--- src/rtl/ex_mem_stage_if.sv ---
// ex_mem_stage_if
//  Bus between the EX/MEM pipeline register and the MEM stage.
//  master : pipeline register side (drives the held op, samples mem_ready)
//  slave  : MEM stage side (consumes the held op, drives mem_ready)
//  Signals:
//   mem_valid    held op valid
//   mem_ready    MEM consumes the held op this cycle
//   mem_addr     held ALU result
//   mem_wdata    held store data
//   mem_rd       held destination register
//   mem_rd_en    load enable, gated by mem_valid
//   mem_wr_en    store enable, gated by mem_valid
//   mem_reg_wr   register write enable, gated by mem_valid
//   mem_mem2reg  writeback source select (held, not gated)
interface ex_mem_stage_if #(
    parameter int DATA_W = 64,
    parameter int RA_W   = 5
);
    logic              mem_valid;
    logic              mem_ready;
    logic [DATA_W-1:0] mem_addr;
    logic [DATA_W-1:0] mem_wdata;
    logic [RA_W-1:0]   mem_rd;
    logic              mem_rd_en;
    logic              mem_wr_en;
    logic              mem_reg_wr;
    logic              mem_mem2reg;

    modport master (
        output mem_valid, mem_addr, mem_wdata, mem_rd,
               mem_rd_en, mem_wr_en, mem_reg_wr, mem_mem2reg,
        input  mem_ready
    );

    modport slave (
        input  mem_valid, mem_addr, mem_wdata, mem_rd,
               mem_rd_en, mem_wr_en, mem_reg_wr, mem_mem2reg,
        output mem_ready
    );
endinterface

--- src/rtl/ex_mem_stage.sv ---
// ex_mem_stage
//  EX->MEM pipeline register with branch resolution. Captures the ALU
//  result, store data, rd and control bits of an accepted op, resolves
//  B/CBZ/CBNZ from the ALU zero flag, drops the single op that follows a
//  taken branch, obeys the hazard-unit flush and counts retired/dropped ops.
//  Ports:
//   clk, rst_n            clock, asynchronous active-low reset
//   ex_valid / ex_ready   EX-side handshake
//   alu_result, alu_zero  ALU outputs
//   store_data, rd        STUR data, destination register
//   br_target             precomputed PC+offset
//   ctl_*                 decoded control bits of the op
//   flush                 hazard-unit flush of this stage
//   br_taken, br_pc       one-cycle redirect pulse and its target
//   retire_cnt            MEM handshakes
//   squash_cnt            ops dropped after a taken branch
//   mem                   MEM-side bus (master modport)
module ex_mem_stage #(
    parameter int DATA_W = 64,
    parameter int RA_W   = 5,
    parameter int CNT_W  = 32
) (
    input  logic              clk,
    input  logic              rst_n,
    input  logic              ex_valid,
    output logic              ex_ready,
    input  logic [DATA_W-1:0] alu_result,
    input  logic              alu_zero,
    input  logic [DATA_W-1:0] store_data,
    input  logic [RA_W-1:0]   rd,
    input  logic [DATA_W-1:0] br_target,
    input  logic              ctl_mem_rd,
    input  logic              ctl_mem_wr,
    input  logic              ctl_reg_wr,
    input  logic              ctl_mem2reg,
    input  logic              ctl_branch,
    input  logic              ctl_br_nz,
    input  logic              ctl_uncond,
    input  logic              flush,
    output logic              br_taken,
    output logic [DATA_W-1:0] br_pc,
    output logic [CNT_W-1:0]  retire_cnt,
    output logic [CNT_W-1:0]  squash_cnt,
    ex_mem_stage_if.master    mem
);

    logic              valid_q;
    logic              br_q;
    logic [DATA_W-1:0] addr_q;
    logic [DATA_W-1:0] wdata_q;
    logic [RA_W-1:0]   rd_q;
    logic              mem_rd_q;
    logic              mem_wr_q;
    logic              reg_wr_q;
    logic              mem2reg_q;
    logic [DATA_W-1:0] pc_q;
    logic [CNT_W-1:0]  retire_q;
    logic [CNT_W-1:0]  squash_q;

    logic accept;
    logic take;
    logic retire;

    assign ex_ready = ~flush & (~valid_q | mem.mem_ready);
    assign accept   = ex_valid & ex_ready;
    // CBZ takes on zero, CBNZ on non-zero; B always takes.
    assign take     = ctl_uncond | (ctl_branch & (alu_zero ^ ctl_br_nz));
    assign retire   = valid_q & mem.mem_ready & ~flush;

    always_ff @(posedge clk or negedge rst_n) begin
        if (!rst_n) begin
            valid_q   <= 1'b0;
            br_q      <= 1'b0;
            addr_q    <= '0;
            wdata_q   <= '0;
            rd_q      <= '0;
            mem_rd_q  <= 1'b0;
            mem_wr_q  <= 1'b0;
            reg_wr_q  <= 1'b0;
            mem2reg_q <= 1'b0;
            pc_q      <= '0;
            retire_q  <= '0;
            squash_q  <= '0;
        end else begin
            if (retire) begin
                retire_q <= retire_q + CNT_W'(1);
            end

            if (flush) begin
                valid_q <= 1'b0;
                br_q    <= 1'b0;
            end else if (accept && br_q) begin
                // Wrong-path op right behind a taken branch: consume, don't capture.
                valid_q  <= 1'b0;
                br_q     <= 1'b0;
                squash_q <= squash_q + CNT_W'(1);
            end else if (accept) begin
                valid_q   <= 1'b1;
                br_q      <= take;
                addr_q    <= alu_result;
                wdata_q   <= store_data;
                rd_q      <= rd;
                mem_rd_q  <= ctl_mem_rd;
                mem_wr_q  <= ctl_mem_wr;
                reg_wr_q  <= ctl_reg_wr;
                mem2reg_q <= ctl_mem2reg;
                pc_q      <= br_target;
            end else if (valid_q && mem.mem_ready) begin
                valid_q <= 1'b0;
                br_q    <= 1'b0;
            end else begin
                // Redirect is a single-cycle pulse even while MEM stalls.
                br_q <= 1'b0;
            end
        end
    end

    assign mem.mem_valid   = valid_q;
    assign mem.mem_addr    = addr_q;
    assign mem.mem_wdata   = wdata_q;
    assign mem.mem_rd      = rd_q;
    assign mem.mem_rd_en   = mem_rd_q & valid_q;
    assign mem.mem_wr_en   = mem_wr_q & valid_q;
    assign mem.mem_reg_wr  = reg_wr_q & valid_q;
    assign mem.mem_mem2reg = mem2reg_q;

    assign br_taken   = br_q;
    assign br_pc      = pc_q;
    assign retire_cnt = retire_q;
    assign squash_cnt = squash_q;

endmodule

--- src/flat_wrapper.sv ---
// flat-port wrapper written by rule: the top's interface ports become plain ports
module ex_mem_stage_flat 
#(
    parameter int DATA_W = 64,
    parameter int RA_W   = 5,
    parameter int CNT_W  = 32
)
  (clk, rst_n, ex_valid, ex_ready, alu_result, alu_zero, store_data, rd, br_target, ctl_mem_rd, ctl_mem_wr, ctl_reg_wr, ctl_mem2reg, ctl_branch, ctl_br_nz, ctl_uncond, flush, br_taken, br_pc, retire_cnt, squash_cnt, mem_mem_valid, mem_mem_addr, mem_mem_wdata, mem_mem_rd, mem_mem_rd_en, mem_mem_wr_en, mem_mem_reg_wr, mem_mem_mem2reg, mem_mem_ready);
  ex_mem_stage_if #(.DATA_W(DATA_W), .RA_W(RA_W)) mem_i ();
  input  logic clk;
  input  logic rst_n;
  input  logic ex_valid;
  output logic ex_ready;
  input  logic [DATA_W-1:0] alu_result;
  input  logic alu_zero;
  input  logic [DATA_W-1:0] store_data;
  input  logic [RA_W-1:0] rd;
  input  logic [DATA_W-1:0] br_target;
  input  logic ctl_mem_rd;
  input  logic ctl_mem_wr;
  input  logic ctl_reg_wr;
  input  logic ctl_mem2reg;
  input  logic ctl_branch;
  input  logic ctl_br_nz;
  input  logic ctl_uncond;
  input  logic flush;
  output logic br_taken;
  output logic [DATA_W-1:0] br_pc;
  output logic [CNT_W-1:0] retire_cnt;
  output logic [CNT_W-1:0] squash_cnt;
  output wire logic [$bits(mem_i.mem_valid)-1:0] mem_mem_valid;
  output wire logic [$bits(mem_i.mem_addr)-1:0] mem_mem_addr;
  output wire logic [$bits(mem_i.mem_wdata)-1:0] mem_mem_wdata;
  output wire logic [$bits(mem_i.mem_rd)-1:0] mem_mem_rd;
  output wire logic [$bits(mem_i.mem_rd_en)-1:0] mem_mem_rd_en;
  output wire logic [$bits(mem_i.mem_wr_en)-1:0] mem_mem_wr_en;
  output wire logic [$bits(mem_i.mem_reg_wr)-1:0] mem_mem_reg_wr;
  output wire logic [$bits(mem_i.mem_mem2reg)-1:0] mem_mem_mem2reg;
  input wire logic [$bits(mem_i.mem_ready)-1:0] mem_mem_ready;
  assign mem_mem_valid = mem_i.mem_valid;
  assign mem_mem_addr = mem_i.mem_addr;
  assign mem_mem_wdata = mem_i.mem_wdata;
  assign mem_mem_rd = mem_i.mem_rd;
  assign mem_mem_rd_en = mem_i.mem_rd_en;
  assign mem_mem_wr_en = mem_i.mem_wr_en;
  assign mem_mem_reg_wr = mem_i.mem_reg_wr;
  assign mem_mem_mem2reg = mem_i.mem_mem2reg;
  assign mem_i.mem_ready = mem_mem_ready;
  ex_mem_stage #(.DATA_W(DATA_W), .RA_W(RA_W), .CNT_W(CNT_W)) u_core (.clk(clk), .rst_n(rst_n), .ex_valid(ex_valid), .ex_ready(ex_ready), .alu_result(alu_result), .alu_zero(alu_zero), .store_data(store_data), .rd(rd), .br_target(br_target), .ctl_mem_rd(ctl_mem_rd), .ctl_mem_wr(ctl_mem_wr), .ctl_reg_wr(ctl_reg_wr), .ctl_mem2reg(ctl_mem2reg), .ctl_branch(ctl_branch), .ctl_br_nz(ctl_br_nz), .ctl_uncond(ctl_uncond), .flush(flush), .br_taken(br_taken), .br_pc(br_pc), .retire_cnt(retire_cnt), .squash_cnt(squash_cnt), .mem(mem_i));
endmodule
--- config.mk ---
export PLATFORM = asap7
export DESIGN_NAME = ex_mem_stage_flat
export DESIGN_NICKNAME = d
export VERILOG_FILES = /design/src/rtl/ex_mem_stage_if.sv /design/src/rtl/ex_mem_stage.sv /design/src/flat_wrapper.sv
export SDC_FILE = /design/constraint.sdc
export NUM_CORES = 1
export LEC_CHECK = 0
export BUFFER_PORTS_ARGS = -buffer_cell BUFx2_ASAP7_75t_R
export CAP_MARGIN = 20
export CORE_UTILIZATION = 55
export CORNER = BC
export DETAILED_ROUTE_END_ITERATION = 7
export PLACE_DENSITY = 0.87
export REMOVE_ABC_BUFFERS = 1
export SYNTH_ARGS = -nofsm -noshare
export SYNTH_HDL_FRONTEND = slang
export SYNTH_SLANG_ARGS = --single-unit
export TNS_END_PERCENT = 30
--- constraint.sdc ---
# times in ps, capacitances in fF
create_clock -name clk -period 531 [get_ports clk]
set_input_delay 53.1 -clock clk [delete_from_list [all_inputs] [get_ports clk]]
set_output_delay 53.1 -clock clk [all_outputs]
set_load 1 [all_outputs]
# ---- Yosys cells after proc, flatten, opt, wreduce, memory -nomap -nowiden
# Cells that the tools add are included.
# Widths: inputs -> output; s select.
dict set report op_classes {
  addsub 2
  n_mux 7
  n_bitwise 14
  reduce_logical 5
}
# operator n
set ops {}
lappend ops {{$add 32x1->32 const B} 2}
lappend ops {{$and 1x1->1} 8}
lappend ops {{$mux 1} 7}
lappend ops {{$reduce_bool 4->1} 1}
lappend ops {{$not 1->1} 3}
lappend ops {{$reduce_and 3->1} 1}
lappend ops {{$logic_and 1x1->1} 2}
lappend ops {{$or 1x1->1} 2}
lappend ops {{$reduce_and 2->1} 1}
lappend ops {{$xor 1x1->1} 1}
dict set report word_totals {
  regBits 267
  input_bits 210
  out_inout_bits 268
  word_cells 40
}

# ---- Logic depth before layout (Yosys ltp)
dict set report depth {
  ltp_word 7
  ltp_mapped 9
  mapped_depth_nobuf 5
}

# ---- Worst setup path before layout
# No wires, ideal clock.
dict set report synth_timing {
  kind {register to register}
  from {register u_core.retire_q[1] (netlist: u_core.retire_cnt[1])}
  to {register u_core.retire_q[28] (netlist: u_core.retire_cnt[28])}
  setup_time_ps 14.7
  arrival_ps 211.4
  t_required_ps 516.3
  path_slack_ps 304.9
  stages_incl_launch_ff 7
  path_buffers 1
  period_less_slack_ps 226.1
  path_cell_list {DFFASRHQNx1 > OR4x1 > OR4x1 > BUFx3 > OR3x1 > OR4x1 > XNOR2x2}
}
dict set report synth_between {
  elab_chain_len 1
}
# element line
set synth_rtl {}
lappend synth_rtl {{start: declaration} ex_mem_stage.sv:57} ;# logic [CNT_W-1:0] retire_q;
lappend synth_rtl {{start signal: assignment} ex_mem_stage.sv:86} ;# retire_q <= retire_q + CNT_W'(1);
lappend synth_rtl {{$add 32x1->32} ex_mem_stage.sv:86}
# No other way between the ends.
# A chain may end at the register's enable or synchronous reset.

# ---- Worst setup path in the final report
dict set report layout_timing {
  from {register u_core.valid_q (netlist: u_core.mem.mem_valid)}
  to {register u_core.addr_q[39] (netlist: u_core.mem.mem_addr[39])}
}
dict set report layout_between {
  elab_chain_len 7
}
# element line
set layout_rtl {}
lappend layout_rtl {{start: declaration} ex_mem_stage.sv:47} ;# logic valid_q;
lappend layout_rtl {{start signal: assignment} ex_mem_stage.sv:72} ;# valid_q <= 1'b0;
lappend layout_rtl {{start signal: assignment} ex_mem_stage.sv:90} ;# valid_q <= 1'b0;
lappend layout_rtl {{start signal: assignment} ex_mem_stage.sv:94} ;# valid_q <= 1'b0;
lappend layout_rtl {{$not 1->1 (*)} ex_mem_stage.sv:64} ;# assign ex_ready = ~flush & (~valid_q | mem.mem_ready);
lappend layout_rtl {{$or 1x1->1 (*)} ex_mem_stage.sv:64}
lappend layout_rtl {{$and 1x1->1 (*)} ex_mem_stage.sv:64}
lappend layout_rtl {{$and 1x1->1 (*)} ex_mem_stage.sv:65} ;# assign accept = ex_valid & ex_ready;
lappend layout_rtl {{$logic_and 1x1->1} ex_mem_stage.sv:92} ;# end else if (accept && br_q) begin
lappend layout_rtl {{$not 1->1 (no source line)} --}
lappend layout_rtl {{$reduce_and 3->1 (no source line) (*)} --}
lappend layout_rtl {{end signal: assignment} ex_mem_stage.sv:100} ;# addr_q <= alu_result;
lappend layout_rtl {{end: declaration} ex_mem_stage.sv:49} ;# logic [DATA_W-1:0] addr_q;
# Mark *: on every way between the ends. The rest lies on a longest branch, timed or not.

==> run metrics <==
Leak=119 nW; Final Hold Fails=1; CTS root buf=BUFx4; pin count of the biggest net entering global routing=125; Fillers=990; status=finished, violations left; DPL Wire Length=3310 µm; cell area after layout=258 µm²; Clock Sinks=267; Synthesis Warnings=1; Synth Area per Inst=0.148 µm²; # port buffers=477; Worst-Skew Late Latency=77 ps; failing checks=negative hold slack, max-slew violations; vias in the first global route=14400; Crit Path Class=register to register; sequential-to-total area share from yosys stat=58.4%; floorplan core area=311 µm²; Final period util=63.5%; Die Span X=19.7 µm; CP max FO=82; synthesized instance count=1168; mapped cell area=173 µm²; CTS tree=built; I/O Pins=478; Min Hold Slack=-6.21 ps; DIE AREA=390 µm²; Async SR Flop Fraction=100%; final WL=5920 µm; Total Power=0.00231 W; Slew HR=-17.3%; worst-case vdd ir drop=2.89 mV; commonest cells after routing, fill and taps aside=BUFx2, INVx1, DFFASRHQNx1, TIEHIx1, NOR2x1; ys flop type=DFFASRHQNx1; Slew @ Worst Pin=375 ps; worst path arrival time=407 ps; crit start category=register; min-delay worst type=primary input to async pin; post-route antenna net violation count=0; Pwr Density=8960 mW/mm²; Congestion Overflow GR=0; Max-cap violations=0; final setup margin=194 ps; R2R depth=6; Finish-stage setup viols=0; n_diodes=0; Area growth syn-to-layout=49.1%; RSZ-0062 raised after global routing=no; first-pass GRT wire length=7690 µm; minimum clock period=337 ps; Rows=65; multi-input logic area=56.6 µm²; Max Fclk=2.96 GHz; Crit. End Element=register; detailed-route wire length per cell=2.43 µm; clk buf depth=3; dpl ws=236 ps; total of cells resized after clock tree synthesis=0; share of cells above drive strength 1=43.1%; register area=101 µm²; clk_skew=5.70 ps; RD Place Congestion=0.628; Layout Nets=2493; vias=16200; H-tree depth=1; CTS buffer count=30; placed instance area=221 µm²; commonest non-fill, non-tap cell in the layout=BUFx2; drt first pass iters=4; Worst EP required=601 ps; routed vias/inst=6.67; synth unique cells=19; synthesized flop and latch total=267; # DRC=0; Starting Density=55.7%; GRT Util Overall=15.5%; height of the die=19.7 µm; Pins Over Slew Limit=63; Clock Pin Slew Worst Setup and Hold Paths=13 ps; initial DRC count=586
[synthesized netlist by cell type, types with 2 or more instances]
cell / count / area share (%)
OR5x1: 15 / 1.0
AND2x2: 5 / 0.25
BUFx6f: 2 / 0.17
OR3x1: 40 / 2.0
NOR2x1: 211 / 11
OAI21x1: 3 / 0.20
AO21x1: 203 / 10
XNOR2x1: 2 / 0.20
BUFx2: 47 / 2.0
OR2x2: 7 / 0.35
XNOR2x2: 58 / 5.4
DFFASRHQNx1: 267 / 58
OR4x1: 36 / 2.1
INVx1: 267 / 6.7
[stage by stage]
step | std cells | util, % | TNS, ps
floorplan | 1384 | - | -125452
global placement | 2001 | 71.1 | 0
detailed placement | 2001 | 71.1 | 0
CTS | 2292 | 79.7 | 0
global route | 2437 | 83.1 | 0
finish | 2437 | 83.1 | 0
[cell families (layout without fill, tap and decap cells)]
group	count (synthesis)	in the layout	synth area share, %
buffers and inverters	317	1190	8.94
and+or+nand+nor	316	316	16.5
DFF	267	267	58.4
AOI/OAI and AO/OA	206	206	10.5
xor gates and xnor gates	61	61	5.66
other	1	267	0.0252
[critical path, cell delays in order, from the launching register on]
cell	delay, ps
DFFASRHQNx1	63
NOR2x1	25
NOR2x1	14
AND3x4	61
BUFx6f	45
NOR2x1	19
AO21x1	21
[state kept, by name, indices dropped and copies added, names as in the netlist]
name,count
u_core.br_pc,64
u_core.br_taken,1
u_core.mem.mem_addr,64
u_core.mem.mem_mem2reg,1
u_core.mem.mem_rd,5
u_core.mem.mem_valid,1
u_core.mem.mem_wdata,64
u_core.mem_rd_q,1
u_core.mem_wr_q,1
u_core.reg_wr_q,1
u_core.retire_cnt,32
u_core.squash_cnt,32
[report_power, final]
| part | switching (W) | internal (W) |
|---|---|---|
| Sequential | 0.000124 | 0.000779 |
| Clock | 0.000287 | 0.000470 |
| Combinational | 0.000306 | 0.000348 |
| Total | 0.000718 | 0.00160 |
[final cells by class]
class | instances | share of cell area [%]
Clock inverter | 1 | 0.0282
Multi-Input combinational cell | 583 | 21.9
Inverter | 267 | 4.52
Tie cell | 267 | 4.52
Tap cell | 130 | 1.47
Sequential cell | 267 | 39.2
Timing Repair Buffer | 867 | 24.7
Clock buffer | 55 | 3.70
[worst paths after layout]
check                                                   from                              endpoint  slack [ps]
setup / recovery            u_core.mem.mem_valid$_DFFE_PN0P_   u_core.mem.mem_addr[39]$_DFFE_PN0P_         194
hold / removal                                         rst_n   u_core.mem.mem_addr[11]$_DFFE_PN0P_          -6
max in group asynchronous                              rst_n  u_core.mem.mem_wdata[45]$_DFFE_PN0P_         325
hold reg to reg            u_core.retire_cnt[26]$_DFFE_PN0P_     u_core.retire_cnt[26]$_DFFE_PN0P_          52
min in group clk                              alu_result[36]   u_core.mem.mem_addr[36]$_DFFE_PN0P_           4
setup reg to reg            u_core.mem.mem_valid$_DFFE_PN0P_   u_core.mem.mem_addr[39]$_DFFE_PN0P_         194
[layer usage]
layer  track usage (%)  vias to the layer above  wire length, µm
M1                   -                     5533                -
M2                31.0                     8269             1470
M3                32.5                     2073             2950
M4                8.05                      364             1160
M5                4.64                        8              333
M6                   0                        2                1
M7                   0                        -                4
[repair_timing]
action	in CTS	in global routing
setup buffers	0	0
setup endpoints to repair	0	0
hold buffers	235	145
hold endpoints to repair	202	149
Note: power is estimated with default switching activity, not from simulation.
